**src/rtl/tlul_host_adapter_if.sv**
```systemverilog
// Bus bundle for tlul_host_adapter: simple request/response port plus TL-UL A/D channels.
// master is the adapter's view; slave is the view of whatever sits on the other side.
interface tlul_host_adapter_if;
  logic        req_valid;
  logic        req_ready;
  logic        req_we;
  logic [31:0] req_addr;
  logic [31:0] req_wdata;
  logic [3:0]  req_be;

  logic        rsp_valid;
  logic        rsp_ready;
  logic [31:0] rsp_rdata;
  logic        rsp_err;
  logic        rsp_timeout;

  logic        a_valid;
  logic        a_ready;
  logic [2:0]  a_bits_opcode;
  logic [2:0]  a_bits_param;
  logic [1:0]  a_bits_size;
  logic [7:0]  a_bits_source;
  logic [31:0] a_bits_address;
  logic [3:0]  a_bits_mask;
  logic [31:0] a_bits_data;

  logic        d_valid;
  logic        d_ready;
  logic [2:0]  d_bits_opcode;
  logic [2:0]  d_bits_param;
  logic [1:0]  d_bits_size;
  logic [7:0]  d_bits_source;
  logic        d_bits_sink;
  logic [31:0] d_bits_data;
  logic        d_bits_denied;

  modport master (
    input  req_valid, req_we, req_addr, req_wdata, req_be, rsp_ready,
    input  a_ready, d_valid, d_bits_opcode, d_bits_param, d_bits_size,
    input  d_bits_source, d_bits_sink, d_bits_data, d_bits_denied,
    output req_ready, rsp_valid, rsp_rdata, rsp_err, rsp_timeout,
    output a_valid, a_bits_opcode, a_bits_param, a_bits_size, a_bits_source,
    output a_bits_address, a_bits_mask, a_bits_data, d_ready
  );

  modport slave (
    output req_valid, req_we, req_addr, req_wdata, req_be, rsp_ready,
    output a_ready, d_valid, d_bits_opcode, d_bits_param, d_bits_size,
    output d_bits_source, d_bits_sink, d_bits_data, d_bits_denied,
    input  req_ready, rsp_valid, rsp_rdata, rsp_err, rsp_timeout,
    input  a_valid, a_bits_opcode, a_bits_param, a_bits_size, a_bits_source,
    input  a_bits_address, a_bits_mask, a_bits_data, d_ready
  );
endinterface

```
**src/rtl/tlul_host_adapter.sv**
```systemverilog
// Single-outstanding TL-UL host adapter: turns a req/rsp handshake into Get/Put A beats,
// checks the D response, and reports misalignment, denial and local timeouts.
module tlul_host_adapter #(
  parameter logic [7:0]  SOURCE_ID      = 8'h00,
  parameter logic [15:0] TIMEOUT_CYCLES = 16'd1024
) (
  input  logic                   clk_i,
  input  logic                   rst_ni,
  tlul_host_adapter_if.master    bus,
  output logic                   stray_o
);

  localparam logic [2:0] OP_PUT_FULL    = 3'd0;
  localparam logic [2:0] OP_PUT_PARTIAL = 3'd1;
  localparam logic [2:0] OP_GET         = 3'd4;
  localparam logic [2:0] OP_ACK         = 3'd0;
  localparam logic [2:0] OP_ACK_DATA    = 3'd1;

  typedef enum logic [1:0] {
    IDLE   = 2'd0,
    A_REQ  = 2'd1,
    D_WAIT = 2'd2,
    RSP    = 2'd3
  } state_t;

  state_t      state_q, state_d;
  logic        cap_we;
  logic [31:0] cap_addr;
  logic [31:0] cap_wdata;
  logic [3:0]  cap_be;
  logic [15:0] tmo_cnt;
  logic [31:0] rsp_rdata_q;
  logic        rsp_err_q;
  logic        rsp_timeout_q;
  logic        stray_q;

  logic        misaligned;
  logic        d_accept;
  logic        d_err;
  logic        tmo_expired;
  logic        unused_d;

  assign unused_d    = ^{bus.d_bits_param, bus.d_bits_size, bus.d_bits_sink};
  assign misaligned  = (bus.req_addr[1:0] != 2'b00);
  assign d_accept    = bus.d_valid && bus.d_ready;
  assign tmo_expired = (tmo_cnt == (TIMEOUT_CYCLES - 16'd1));
  assign d_err       = bus.d_bits_denied ||
                       (bus.d_bits_source != SOURCE_ID) ||
                       (bus.d_bits_opcode != (cap_we ? OP_ACK : OP_ACK_DATA));

  always_ff @(posedge clk_i) begin
    if (!rst_ni) begin
      state_q       <= IDLE;
      cap_we        <= 1'b0;
      cap_addr      <= '0;
      cap_wdata     <= '0;
      cap_be        <= '0;
      tmo_cnt       <= '0;
      rsp_rdata_q   <= '0;
      rsp_err_q     <= 1'b0;
      rsp_timeout_q <= 1'b0;
      stray_q       <= 1'b0;
    end else begin
      state_q <= state_d;
      // d_ready stays high before the A handshake, so beats there are swallowed as strays
      if (d_accept && (state_q == IDLE || state_q == A_REQ)) begin
        stray_q <= 1'b1;
      end
      case (state_q)
        IDLE: begin
          if (bus.req_valid) begin
            cap_we    <= bus.req_we;
            cap_addr  <= bus.req_addr;
            cap_wdata <= bus.req_wdata;
            cap_be    <= bus.req_be;
            tmo_cnt   <= '0;
            if (misaligned) begin
              rsp_err_q     <= 1'b1;
              rsp_timeout_q <= 1'b0;
              rsp_rdata_q   <= '0;
            end
          end
        end
        D_WAIT: begin
          // a response arriving on the expiry cycle takes priority over the timeout
          if (bus.d_valid) begin
            rsp_err_q     <= d_err;
            rsp_timeout_q <= 1'b0;
            rsp_rdata_q   <= (!d_err && !cap_we) ? bus.d_bits_data : '0;
          end else if (tmo_expired) begin
            rsp_err_q     <= 1'b1;
            rsp_timeout_q <= 1'b1;
            rsp_rdata_q   <= '0;
          end else begin
            tmo_cnt <= tmo_cnt + 16'd1;
          end
        end
        default: ;
      endcase
    end
  end

  always_comb begin
    state_d = state_q;
    case (state_q)
      IDLE:   if (bus.req_valid) state_d = misaligned ? RSP : A_REQ;
      A_REQ:  if (bus.a_ready) state_d = D_WAIT;
      D_WAIT: if (bus.d_valid || tmo_expired) state_d = RSP;
      RSP:    if (bus.rsp_ready) state_d = IDLE;
      default: state_d = IDLE;
    endcase
  end

  assign bus.req_ready      = rst_ni && (state_q == IDLE);
  assign bus.d_ready        = rst_ni && (state_q != RSP);
  assign bus.a_valid        = (state_q == A_REQ);
  assign bus.a_bits_opcode  = !cap_we ? OP_GET : ((cap_be == 4'hF) ? OP_PUT_FULL : OP_PUT_PARTIAL);
  assign bus.a_bits_param   = 3'd0;
  assign bus.a_bits_size    = 2'd2;
  assign bus.a_bits_source  = SOURCE_ID;
  assign bus.a_bits_address = cap_addr;
  assign bus.a_bits_mask    = cap_we ? cap_be : 4'hF;
  assign bus.a_bits_data    = cap_we ? cap_wdata : '0;

  assign bus.rsp_valid      = (state_q == RSP);
  assign bus.rsp_rdata      = rsp_rdata_q;
  assign bus.rsp_err        = rsp_err_q;
  assign bus.rsp_timeout    = rsp_timeout_q;
  assign stray_o            = stray_q;

endmodule

```
**src/flat_wrapper.sv**
```systemverilog
// flat-port wrapper written by rule: the top's interface ports become plain ports
module tlul_host_adapter_flat 
#(
  parameter logic [7:0]  SOURCE_ID      = 8'h00,
  parameter logic [15:0] TIMEOUT_CYCLES = 16'd1024
)
  (clk_i, rst_ni, stray_o, bus_req_valid, bus_req_we, bus_req_addr, bus_req_wdata, bus_req_be, bus_rsp_ready, bus_a_ready, bus_d_valid, bus_d_bits_opcode, bus_d_bits_param, bus_d_bits_size, bus_d_bits_source, bus_d_bits_sink, bus_d_bits_data, bus_d_bits_denied, bus_req_ready, bus_rsp_valid, bus_rsp_rdata, bus_rsp_err, bus_rsp_timeout, bus_a_valid, bus_a_bits_opcode, bus_a_bits_param, bus_a_bits_size, bus_a_bits_source, bus_a_bits_address, bus_a_bits_mask, bus_a_bits_data, bus_d_ready);
  tlul_host_adapter_if bus_i ();
  input  logic clk_i;
  input  logic rst_ni;
  output logic stray_o;
  input wire logic [$bits(bus_i.req_valid)-1:0] bus_req_valid;
  input wire logic [$bits(bus_i.req_we)-1:0] bus_req_we;
  input wire logic [$bits(bus_i.req_addr)-1:0] bus_req_addr;
  input wire logic [$bits(bus_i.req_wdata)-1:0] bus_req_wdata;
  input wire logic [$bits(bus_i.req_be)-1:0] bus_req_be;
  input wire logic [$bits(bus_i.rsp_ready)-1:0] bus_rsp_ready;
  input wire logic [$bits(bus_i.a_ready)-1:0] bus_a_ready;
  input wire logic [$bits(bus_i.d_valid)-1:0] bus_d_valid;
  input wire logic [$bits(bus_i.d_bits_opcode)-1:0] bus_d_bits_opcode;
  input wire logic [$bits(bus_i.d_bits_param)-1:0] bus_d_bits_param;
  input wire logic [$bits(bus_i.d_bits_size)-1:0] bus_d_bits_size;
  input wire logic [$bits(bus_i.d_bits_source)-1:0] bus_d_bits_source;
  input wire logic [$bits(bus_i.d_bits_sink)-1:0] bus_d_bits_sink;
  input wire logic [$bits(bus_i.d_bits_data)-1:0] bus_d_bits_data;
  input wire logic [$bits(bus_i.d_bits_denied)-1:0] bus_d_bits_denied;
  output wire logic [$bits(bus_i.req_ready)-1:0] bus_req_ready;
  output wire logic [$bits(bus_i.rsp_valid)-1:0] bus_rsp_valid;
  output wire logic [$bits(bus_i.rsp_rdata)-1:0] bus_rsp_rdata;
  output wire logic [$bits(bus_i.rsp_err)-1:0] bus_rsp_err;
  output wire logic [$bits(bus_i.rsp_timeout)-1:0] bus_rsp_timeout;
  output wire logic [$bits(bus_i.a_valid)-1:0] bus_a_valid;
  output wire logic [$bits(bus_i.a_bits_opcode)-1:0] bus_a_bits_opcode;
  output wire logic [$bits(bus_i.a_bits_param)-1:0] bus_a_bits_param;
  output wire logic [$bits(bus_i.a_bits_size)-1:0] bus_a_bits_size;
  output wire logic [$bits(bus_i.a_bits_source)-1:0] bus_a_bits_source;
  output wire logic [$bits(bus_i.a_bits_address)-1:0] bus_a_bits_address;
  output wire logic [$bits(bus_i.a_bits_mask)-1:0] bus_a_bits_mask;
  output wire logic [$bits(bus_i.a_bits_data)-1:0] bus_a_bits_data;
  output wire logic [$bits(bus_i.d_ready)-1:0] bus_d_ready;
  assign bus_i.req_valid = bus_req_valid;
  assign bus_i.req_we = bus_req_we;
  assign bus_i.req_addr = bus_req_addr;
  assign bus_i.req_wdata = bus_req_wdata;
  assign bus_i.req_be = bus_req_be;
  assign bus_i.rsp_ready = bus_rsp_ready;
  assign bus_i.a_ready = bus_a_ready;
  assign bus_i.d_valid = bus_d_valid;
  assign bus_i.d_bits_opcode = bus_d_bits_opcode;
  assign bus_i.d_bits_param = bus_d_bits_param;
  assign bus_i.d_bits_size = bus_d_bits_size;
  assign bus_i.d_bits_source = bus_d_bits_source;
  assign bus_i.d_bits_sink = bus_d_bits_sink;
  assign bus_i.d_bits_data = bus_d_bits_data;
  assign bus_i.d_bits_denied = bus_d_bits_denied;
  assign bus_req_ready = bus_i.req_ready;
  assign bus_rsp_valid = bus_i.rsp_valid;
  assign bus_rsp_rdata = bus_i.rsp_rdata;
  assign bus_rsp_err = bus_i.rsp_err;
  assign bus_rsp_timeout = bus_i.rsp_timeout;
  assign bus_a_valid = bus_i.a_valid;
  assign bus_a_bits_opcode = bus_i.a_bits_opcode;
  assign bus_a_bits_param = bus_i.a_bits_param;
  assign bus_a_bits_size = bus_i.a_bits_size;
  assign bus_a_bits_source = bus_i.a_bits_source;
  assign bus_a_bits_address = bus_i.a_bits_address;
  assign bus_a_bits_mask = bus_i.a_bits_mask;
  assign bus_a_bits_data = bus_i.a_bits_data;
  assign bus_d_ready = bus_i.d_ready;
  tlul_host_adapter #(.SOURCE_ID(SOURCE_ID), .TIMEOUT_CYCLES(TIMEOUT_CYCLES)) u_core (.clk_i(clk_i), .rst_ni(rst_ni), .bus(bus_i), .stray_o(stray_o));
endmodule
```
**config.mk**
```make
export PLATFORM = asap7
export DESIGN_NAME = tlul_host_adapter_flat
export DESIGN_NICKNAME = d
export VERILOG_FILES = /design/src/rtl/tlul_host_adapter_if.sv /design/src/rtl/tlul_host_adapter.sv /design/src/flat_wrapper.sv
export SDC_FILE = /design/constraint.sdc
export NUM_CORES = 1
export LEC_CHECK = 0
export BUFFER_PORTS_ARGS = -buffer_cell BUFx2_ASAP7_75t_R
export CORE_ASPECT_RATIO = 1.4
export CORE_MARGIN = 1.5
export CORE_UTILIZATION = 50
export CORNER = BC
export CTS_CLUSTER_SIZE = 12
export DETAILED_ROUTE_END_ITERATION = 6
export PLACE_DENSITY = 0.9
export SLEW_MARGIN = 20
export SYNTH_ARGS = -nofsm -noshare
export SYNTH_HDL_FRONTEND = slang
export SYNTH_SLANG_ARGS = --single-unit
export TNS_END_PERCENT = 1
```
**constraint.sdc**
```tcl
# times in ps, capacitances in fF
create_clock -name clk_i -period 240 [get_ports clk_i]
set_clock_uncertainty 15 [all_clocks]
set_input_delay 0 -clock clk_i [delete_from_list [all_inputs] [get_ports clk_i]]
set_output_delay 0 -clock clk_i [all_outputs]
set_load 5 [all_outputs]
```
==> flow_summary.yaml, run 1 <==
status:
  status: "finished, violations left"
  violations: "negative hold slack, negative setup slack"
pwr:
  total_power_mw: 2.773
  ir_drop_uv: 14480
  power_leakage_nw: 79.39
  powerDensity_mw_per_mm2: 21360
sta:
  hold_viol: 100
  setup_viol: 5
  fin_ws_ps: -3.373
  period_minus_slack_ps: 243.4
  max_freq_mhz: 4109
  period_share_pct: 101.4
  hold-worst-slack_ps: -35.29
  drv_slew: 0
  slew_headroom_pct: 74.08
  tightest_slew_ps: 82.93
route:
  viasPerCell: 7.183
  drt_wl_total_um: 3692
  wl_per_cell_um: 2.751
  drt_iter0_drc: 251
  vias: 9639
  drc: 0
  first_pass_iters: 4
  ant_nets: 0
final_layout:
  num-fill-cells: 326
  syn_to_final_growth_pct: 68.75
  antenna_cells: 0
  layout.nets: 1349
  drive_above_1_share_pct: 64.72
  fin_area_um2: 129.8
  final_core_utilization_pct: 87.04
min_path:
  hold_path_class: "input port to flip-flop"
  whs_path_depth: 4
  whs_endpoint: "u_core.cap_wdata[20]"
  min_from: "bus_req_wdata[20]"
grt:
  grt_usage_pct: 11.84
  first_global_vias: 7180
  grt_pass1_wl_um: 3655
  grt_max_degree: 63
  use_m4_pct: 5.162
  gr-total-overflow: 0
  use_m2_pct: 21.31
  global_route.usage.m3_pct: 25.77
  busiest_layer: "M3"
placed_design:
  dpl.hpwl_um: 1455
  placed_area_um2: 94.33
  place_congestion: 0.5811
  io_buffers: 227
floorplanning:
  dieArea_um2: 238.3
  fp.dieW_um: 13.48
  rows: 53
  start_util_pct: 51.58
  core_um2: 149.1
  io_pins: 248
  dieHeight_um: 17.68
logic_synthesis:
  yosys_warnings: 1
  yosys-top-cells-count: "122 x DFFHQNx1, 92 x INVx1, 81 x OA211x2"
  ys.flop_type: "DFFHQNx1"
  synthTopCellsByArea: "DFFHQNx1 46%, OA211x2 12%, BUFx2 5.8%"
  syn_area_per_cell_um2: 0.1295
  netlist_instances: 594
  ys_async_sr_fraction_pct: 0
  post-synth-top-area-cell: "DFFHQNx1"
  ys_seq_elements: 122
  synth.distinct_cells: 29
  synth_seq_area_share_pct: 46.25
  yosysTopAreaCellShare_pct: 46.25
  yosysMostFrequentCell: "DFFHQNx1"
  mappedNetlistArea_um2: 76.92
clocking:
  postCtsSetupBuffers: 0
  cts_tree: "done"
  cts_sinks: 122
  clock_path_buffers: 2
  cts_buffers: 17
  clk_latency_ps: 65
  clk_pin_slew_ps: 12
  htree_num_levels: 4
  root_buffer: "BUFx4"
critical_path:
  r2r_setup_slack_ps: -3
  reg2reg_depth: 7
  crit_type: "flip-flop to flip-flop"
  crit_path_end_kind: "flip-flop"
  required_ps: 277
  reg2reg_to: "u_core.bus.rsp_rdata[0]"
  start_kind: "flip-flop"
  r2r_start: "u_core.tmo_cnt[0]"
  critPathMaxFanout: 34
  arrival_ps: 281
flow_run:
  max_cap_viol_count: 0
## how the worst max path moves through the flow
stage / slack, ps / from / endpoint
final: -3 / u_core.tmo_cnt[0] / u_core.bus.rsp_rdata[0]
after global routing: -4 / u_core.tmo_cnt[0] / u_core.bus.rsp_rdata[28]
after detailed placement: 9 / u_core.tmo_cnt[0] / u_core.tmo_cnt[11]
after global placement: 12 / u_core.tmo_cnt[0] / u_core.tmo_cnt[11]
after CTS: 4 / u_core.cap_we / bus_a_bits_opcode[0]
after floorplan: 17 / u_core.tmo_cnt[0] / u_core.tmo_cnt[5]
## per-layer routing
metal / wire (um) / share of wire (%)
M2: 919 / 25
M3: 1839 / 50
M4: 587 / 16
M6: 0 / 0
M5: 345 / 9.3
M7: 0 / 0
## worst max-delay path, cell delays in order (launching register included)
cell and delay, ps:
DFFHQNx1 50, OR3x1 29, NOR3x1 31, AO21x1 29, NAND2x1 15, BUFx6f 23, AO32x1 21, BUFx2 14
## per-stage QoR
| stage | setup TNS [ps] | hold WS [ps] | std cells | setup slack, ps |
|---|---|---|---|---|
| floorplan | 0 | -12.37 | 606 | 17.26 |
| global placement | 0 | -0.6872 | 896 | 12.43 |
| detailed placement | 0 | -0.4905 | 896 | 8.949 |
| CTS | 0 | -55.42 | 1115 | 4.046 |
| global route | -10.93 | -34.94 | 1342 | -3.756 |
| finish | -9.756 | -35.29 | 1342 | -3.373 |
## cell families (layout without fill, tap and decap cells)
kind of cell / after synthesis / in the layout / share of synthesized area (%)
and+or+nand+nor: 130 / 130 / 15.43
other: 2 / 14 / 0.1137
AOI/OAI and AO/OA: 182 / 182 / 26.31
DFF: 122 / 122 / 46.25
buffers and inverters: 157 / 787 / 11.69
xor gates and xnor gates: 1 / 1 / 0.2085
## layout by cell type, fill, tap and decap left out, types with 5 or more instances in the layout
cell type,count
BUFx2,642
DFFHQNx1,122
INVx1,91
OA211x2,81
NAND2x1,44
AO21x1,41
AO32x1,38
NOR2x1,37
BUFx3,18
BUFx10,16
TIELOx1,13
AND3x1,11
OA21x2,10
AND2x2,9
OR3x1,7
AND4x1,7
INVx3,6
OR4x1,5
AOI21x1,5
## registers in the layout (all words and copies together) (netlist names)
register	count
u_core.bus.a_bits_address	32
u_core.bus.rsp_rdata	32
u_core.cap_wdata	32
u_core.tmo_cnt	16
u_core.cap_be	4
u_core.state_q	2
u_core.bus.rsp_err	1
u_core.bus.rsp_timeout	1
u_core.cap_we	1
u_core.stray_o	1
## what timing repair did
item,CTS,global route
hold buffers,188,227
resized for setup,0,1
endpoints found under the hold margin,118,113
endpoints found under the setup margin,0,4
## area by class of cell
type                            instances  area, um2  share of cell area [%]
Tap cell                              106      3.091                   2.381
Inverter                               92      4.039                   3.111
Clock buffer                           19      3.922                   3.021
Timing Repair Buffer                  664      48.96                   37.72
Sequential cell                       122      35.58                   27.41
Tie cell                               14     0.6124                  0.4718
Clock inverter                         12      1.283                  0.9884
Multi-Input combinational cell        313      32.32                   24.90
## power breakdown
group          internal [mW]  switching (mW)  total [mW]
Combinational          0.443           0.486       0.929
Sequential             0.901          0.0614       0.962
Clock                  0.492           0.390       0.882
No activity file was read; power rests on OpenSTA's default activity.
==> run 2: changes to the inputs <==
--- a/config.mk
+++ b/config.mk
@@ -10,8 +10,10 @@
 export CORE_MARGIN = 1.5
 export CORE_UTILIZATION = 50
 export CORNER = BC
+export CTS_BUF_LIST = BUFx8_ASAP7_75t_R BUFx16f_ASAP7_75t_R
 export CTS_CLUSTER_SIZE = 12
 export DETAILED_ROUTE_END_ITERATION = 6
+export GPL_TIMING_DRIVEN = 0
 export PLACE_DENSITY = 0.9
 export SLEW_MARGIN = 20
 export SYNTH_ARGS = -nofsm -noshare
==> run 2 against run 1 <==
Effect of this change: the run still ends with negative hold slack, negative setup slack unresolved; cell area is 5.6% higher; critical path depth did not move; utilization increased by 4.9 points; sequential share of layout area down 1.5 points; first-iteration DRC count up 3.2%; fmax decreased by 3.8%; non-clock buffer count is 65 higher.
==> flow_summary.yaml, run 2 (same netlist as run 1, synthesis figures left out) <==
status:
  status: "finished, violations left"
  violations: "negative hold slack, negative setup slack"
clocking:
  cts_buffers: 17
  cts_sinks: 122
  clk_pin_slew_ps: 12
  clk_latency_ps: 61
  clock_path_buffers: 2
  cts_tree: "done"
  root_buffer: "BUFx8"
  htree_num_levels: 4
route:
  ant_nets: 0
  vias: 10440
  drt_wl_total_um: 4023
  drc: 0
  wl_per_cell_um: 2.857
  viasPerCell: 7.416
  first_pass_iters: 4
  drt_iter0_drc: 259
pwr:
  total_power_mw: 3.219
  ir_drop_uv: 14880
  power_leakage_nw: 85.70
  p_int_mw: 2.211
  pwr-share-clk_pct: 40.5
  powerDensity_mw_per_mm2: 23480
  power.net_switching_mw: 1.008
  power_frac_comb_pct: 29.6
  switching_share_pct: 31.32
  p_seq_share_pct: 29.9
critical_path:
  crit_type: "flip-flop to flip-flop"
  start_kind: "flip-flop"
  cp-endpoint: "u_core.bus.rsp_rdata[19]"
  required_ps: 269
  crit_path_end_kind: "flip-flop"
  arrival_ps: 282
  reg2reg_depth: 7
  r2r_start: "u_core.tmo_cnt[0]"
  critPathMaxFanout: 10
  worstSetupStartpoint: "u_core.tmo_cnt[0]"
  r2r_setup_slack_ps: -13
  reg2reg_to: "u_core.bus.rsp_rdata[19]"
sta:
  setup_viol: 62
  tightest_slew_ps: 53.26
  max_freq_mhz: 3951
  slew_headroom_pct: 83.36
  fin_ws_ps: -13.09
  tns_ps: -276.5
  hold-worst-slack_ps: -28.24
  period_minus_slack_ps: 253.1
  drv_slew: 0
  period_share_pct: 105.5
  hold_viol: 51
grt:
  gr-total-overflow: 0
  first_global_vias: 7648
  grt_usage_pct: 13.16
  grt_max_degree: 17
  grt_pass1_wl_um: 4015
final_layout:
  final_core_utilization_pct: 91.91
  num-fill-cells: 275
  final_common_cell: "BUFx2"
  antenna_cells: 0
  multiInputGateArea_um2: 32.46
  drive_above_1_share_pct: 66.44
  syn_to_final_growth_pct: 78.18
  regArea_um2: 35.58
  layout.nets: 1414
  finalNonFillerCells: 1408
  mostFrequentLayoutCells: "720 x BUFx2, 122 x DFFHQNx1, 93 x INVx1"
floorplanning:
  fp.dieW_um: 13.48
  io_pins: 248
  start_util_pct: 51.58
  core_um2: 149.1
  dieHeight_um: 17.68
  dieArea_um2: 238.3
  rows: 53
placed_design:
  place_inst: 938
  io_buffers: 226
  place_congestion: 0.5713
  dpl.hpwl_um: 1621
min_path:
  whs_path_depth: 4
  hold_path_class: "input port to flip-flop"
flow_run:
  max_cap_viol_count: 0
run 2: cell types whose count changed in the layout (fill, tap and decap cells not counted), sizes merged:
cell,before,now
CKINVDC,1,0
INV,103,101
BUF,683,752
run 2: layer usage:
metal	wire length, um	share of wire [%]	global-route usage (%)
M2	962	24	23.37
M3	2044	51	29.29
M4	624	16	5.814
M5	380	9.4	5.108
M6	2	0.050	0
M7	9	0.22	0
run 2: repair_timing:
action | CTS | global route
setup endpoints to repair | 0 | 23
hold buffers | 197 | 236
hold endpoints to repair | 111 | 109
setup buffers | 0 | 5
resized for setup | 0 | 2
run 2: cell type report:
class,count,area share [%]
clock buffers,23,5.170
tie cells,14,0.4468
flip-flops and latches,122,25.95
inverters,92,2.936
clock inverters,9,0.5638
plain buffers,65,3.627
well taps,106,2.255
multi-input cells,313,23.68
repair buffers,664,35.37
run 2: worst min-delay path by stage:
stage	slack, ps	endpoint	start
4_1_cts	-52	u_core.bus.a_bits_address[4]	bus_req_addr[4]
5_1_grt	-29	u_core.cap_wdata[1]	bus_req_wdata[1]
2_1_floorplan	-12	u_core.bus.rsp_rdata[0]	bus_d_bits_data[0]
3_5_place_dp	-0.5	u_core.bus.rsp_rdata[1]	bus_d_bits_data[1]
6_report	-28	u_core.cap_wdata[20]	bus_req_wdata[20]
3_3_place_gp	-0.7	u_core.bus.rsp_rdata[10]	bus_d_bits_data[10]
run 2: worst max-delay path: stages, from the launching register on:
cell,delay [ps]
DFFHQNx1,50
OR3x1,18
BUFx6f,17
NOR3x2,19
AO21x1,26
NAND2x1,27
BUFx2,32
AO32x1,24
run 2: power groups by stage:
stage               registers [mW]  logic (mW)  clock network (mW)
global route                 0.962       0.963                1.32
floorplan                    0.970       0.530                   0
finish                       0.961       0.953                1.30
global placement             0.972       0.691                   0
detailed placement           0.973       0.694                   0
CTS                          0.954       0.784                1.28
run 2: through the flow:
stage | cell area (um2) | setup WS (ps)
after floorplan | 77.45 | 17.26
after global placement | 97.02 | 6.305
after detailed placement | 97.02 | 5.457
after CTS | 119.2 | 2.615
after global routing | 137.1 | -12.29
final | 137.1 | -13.09
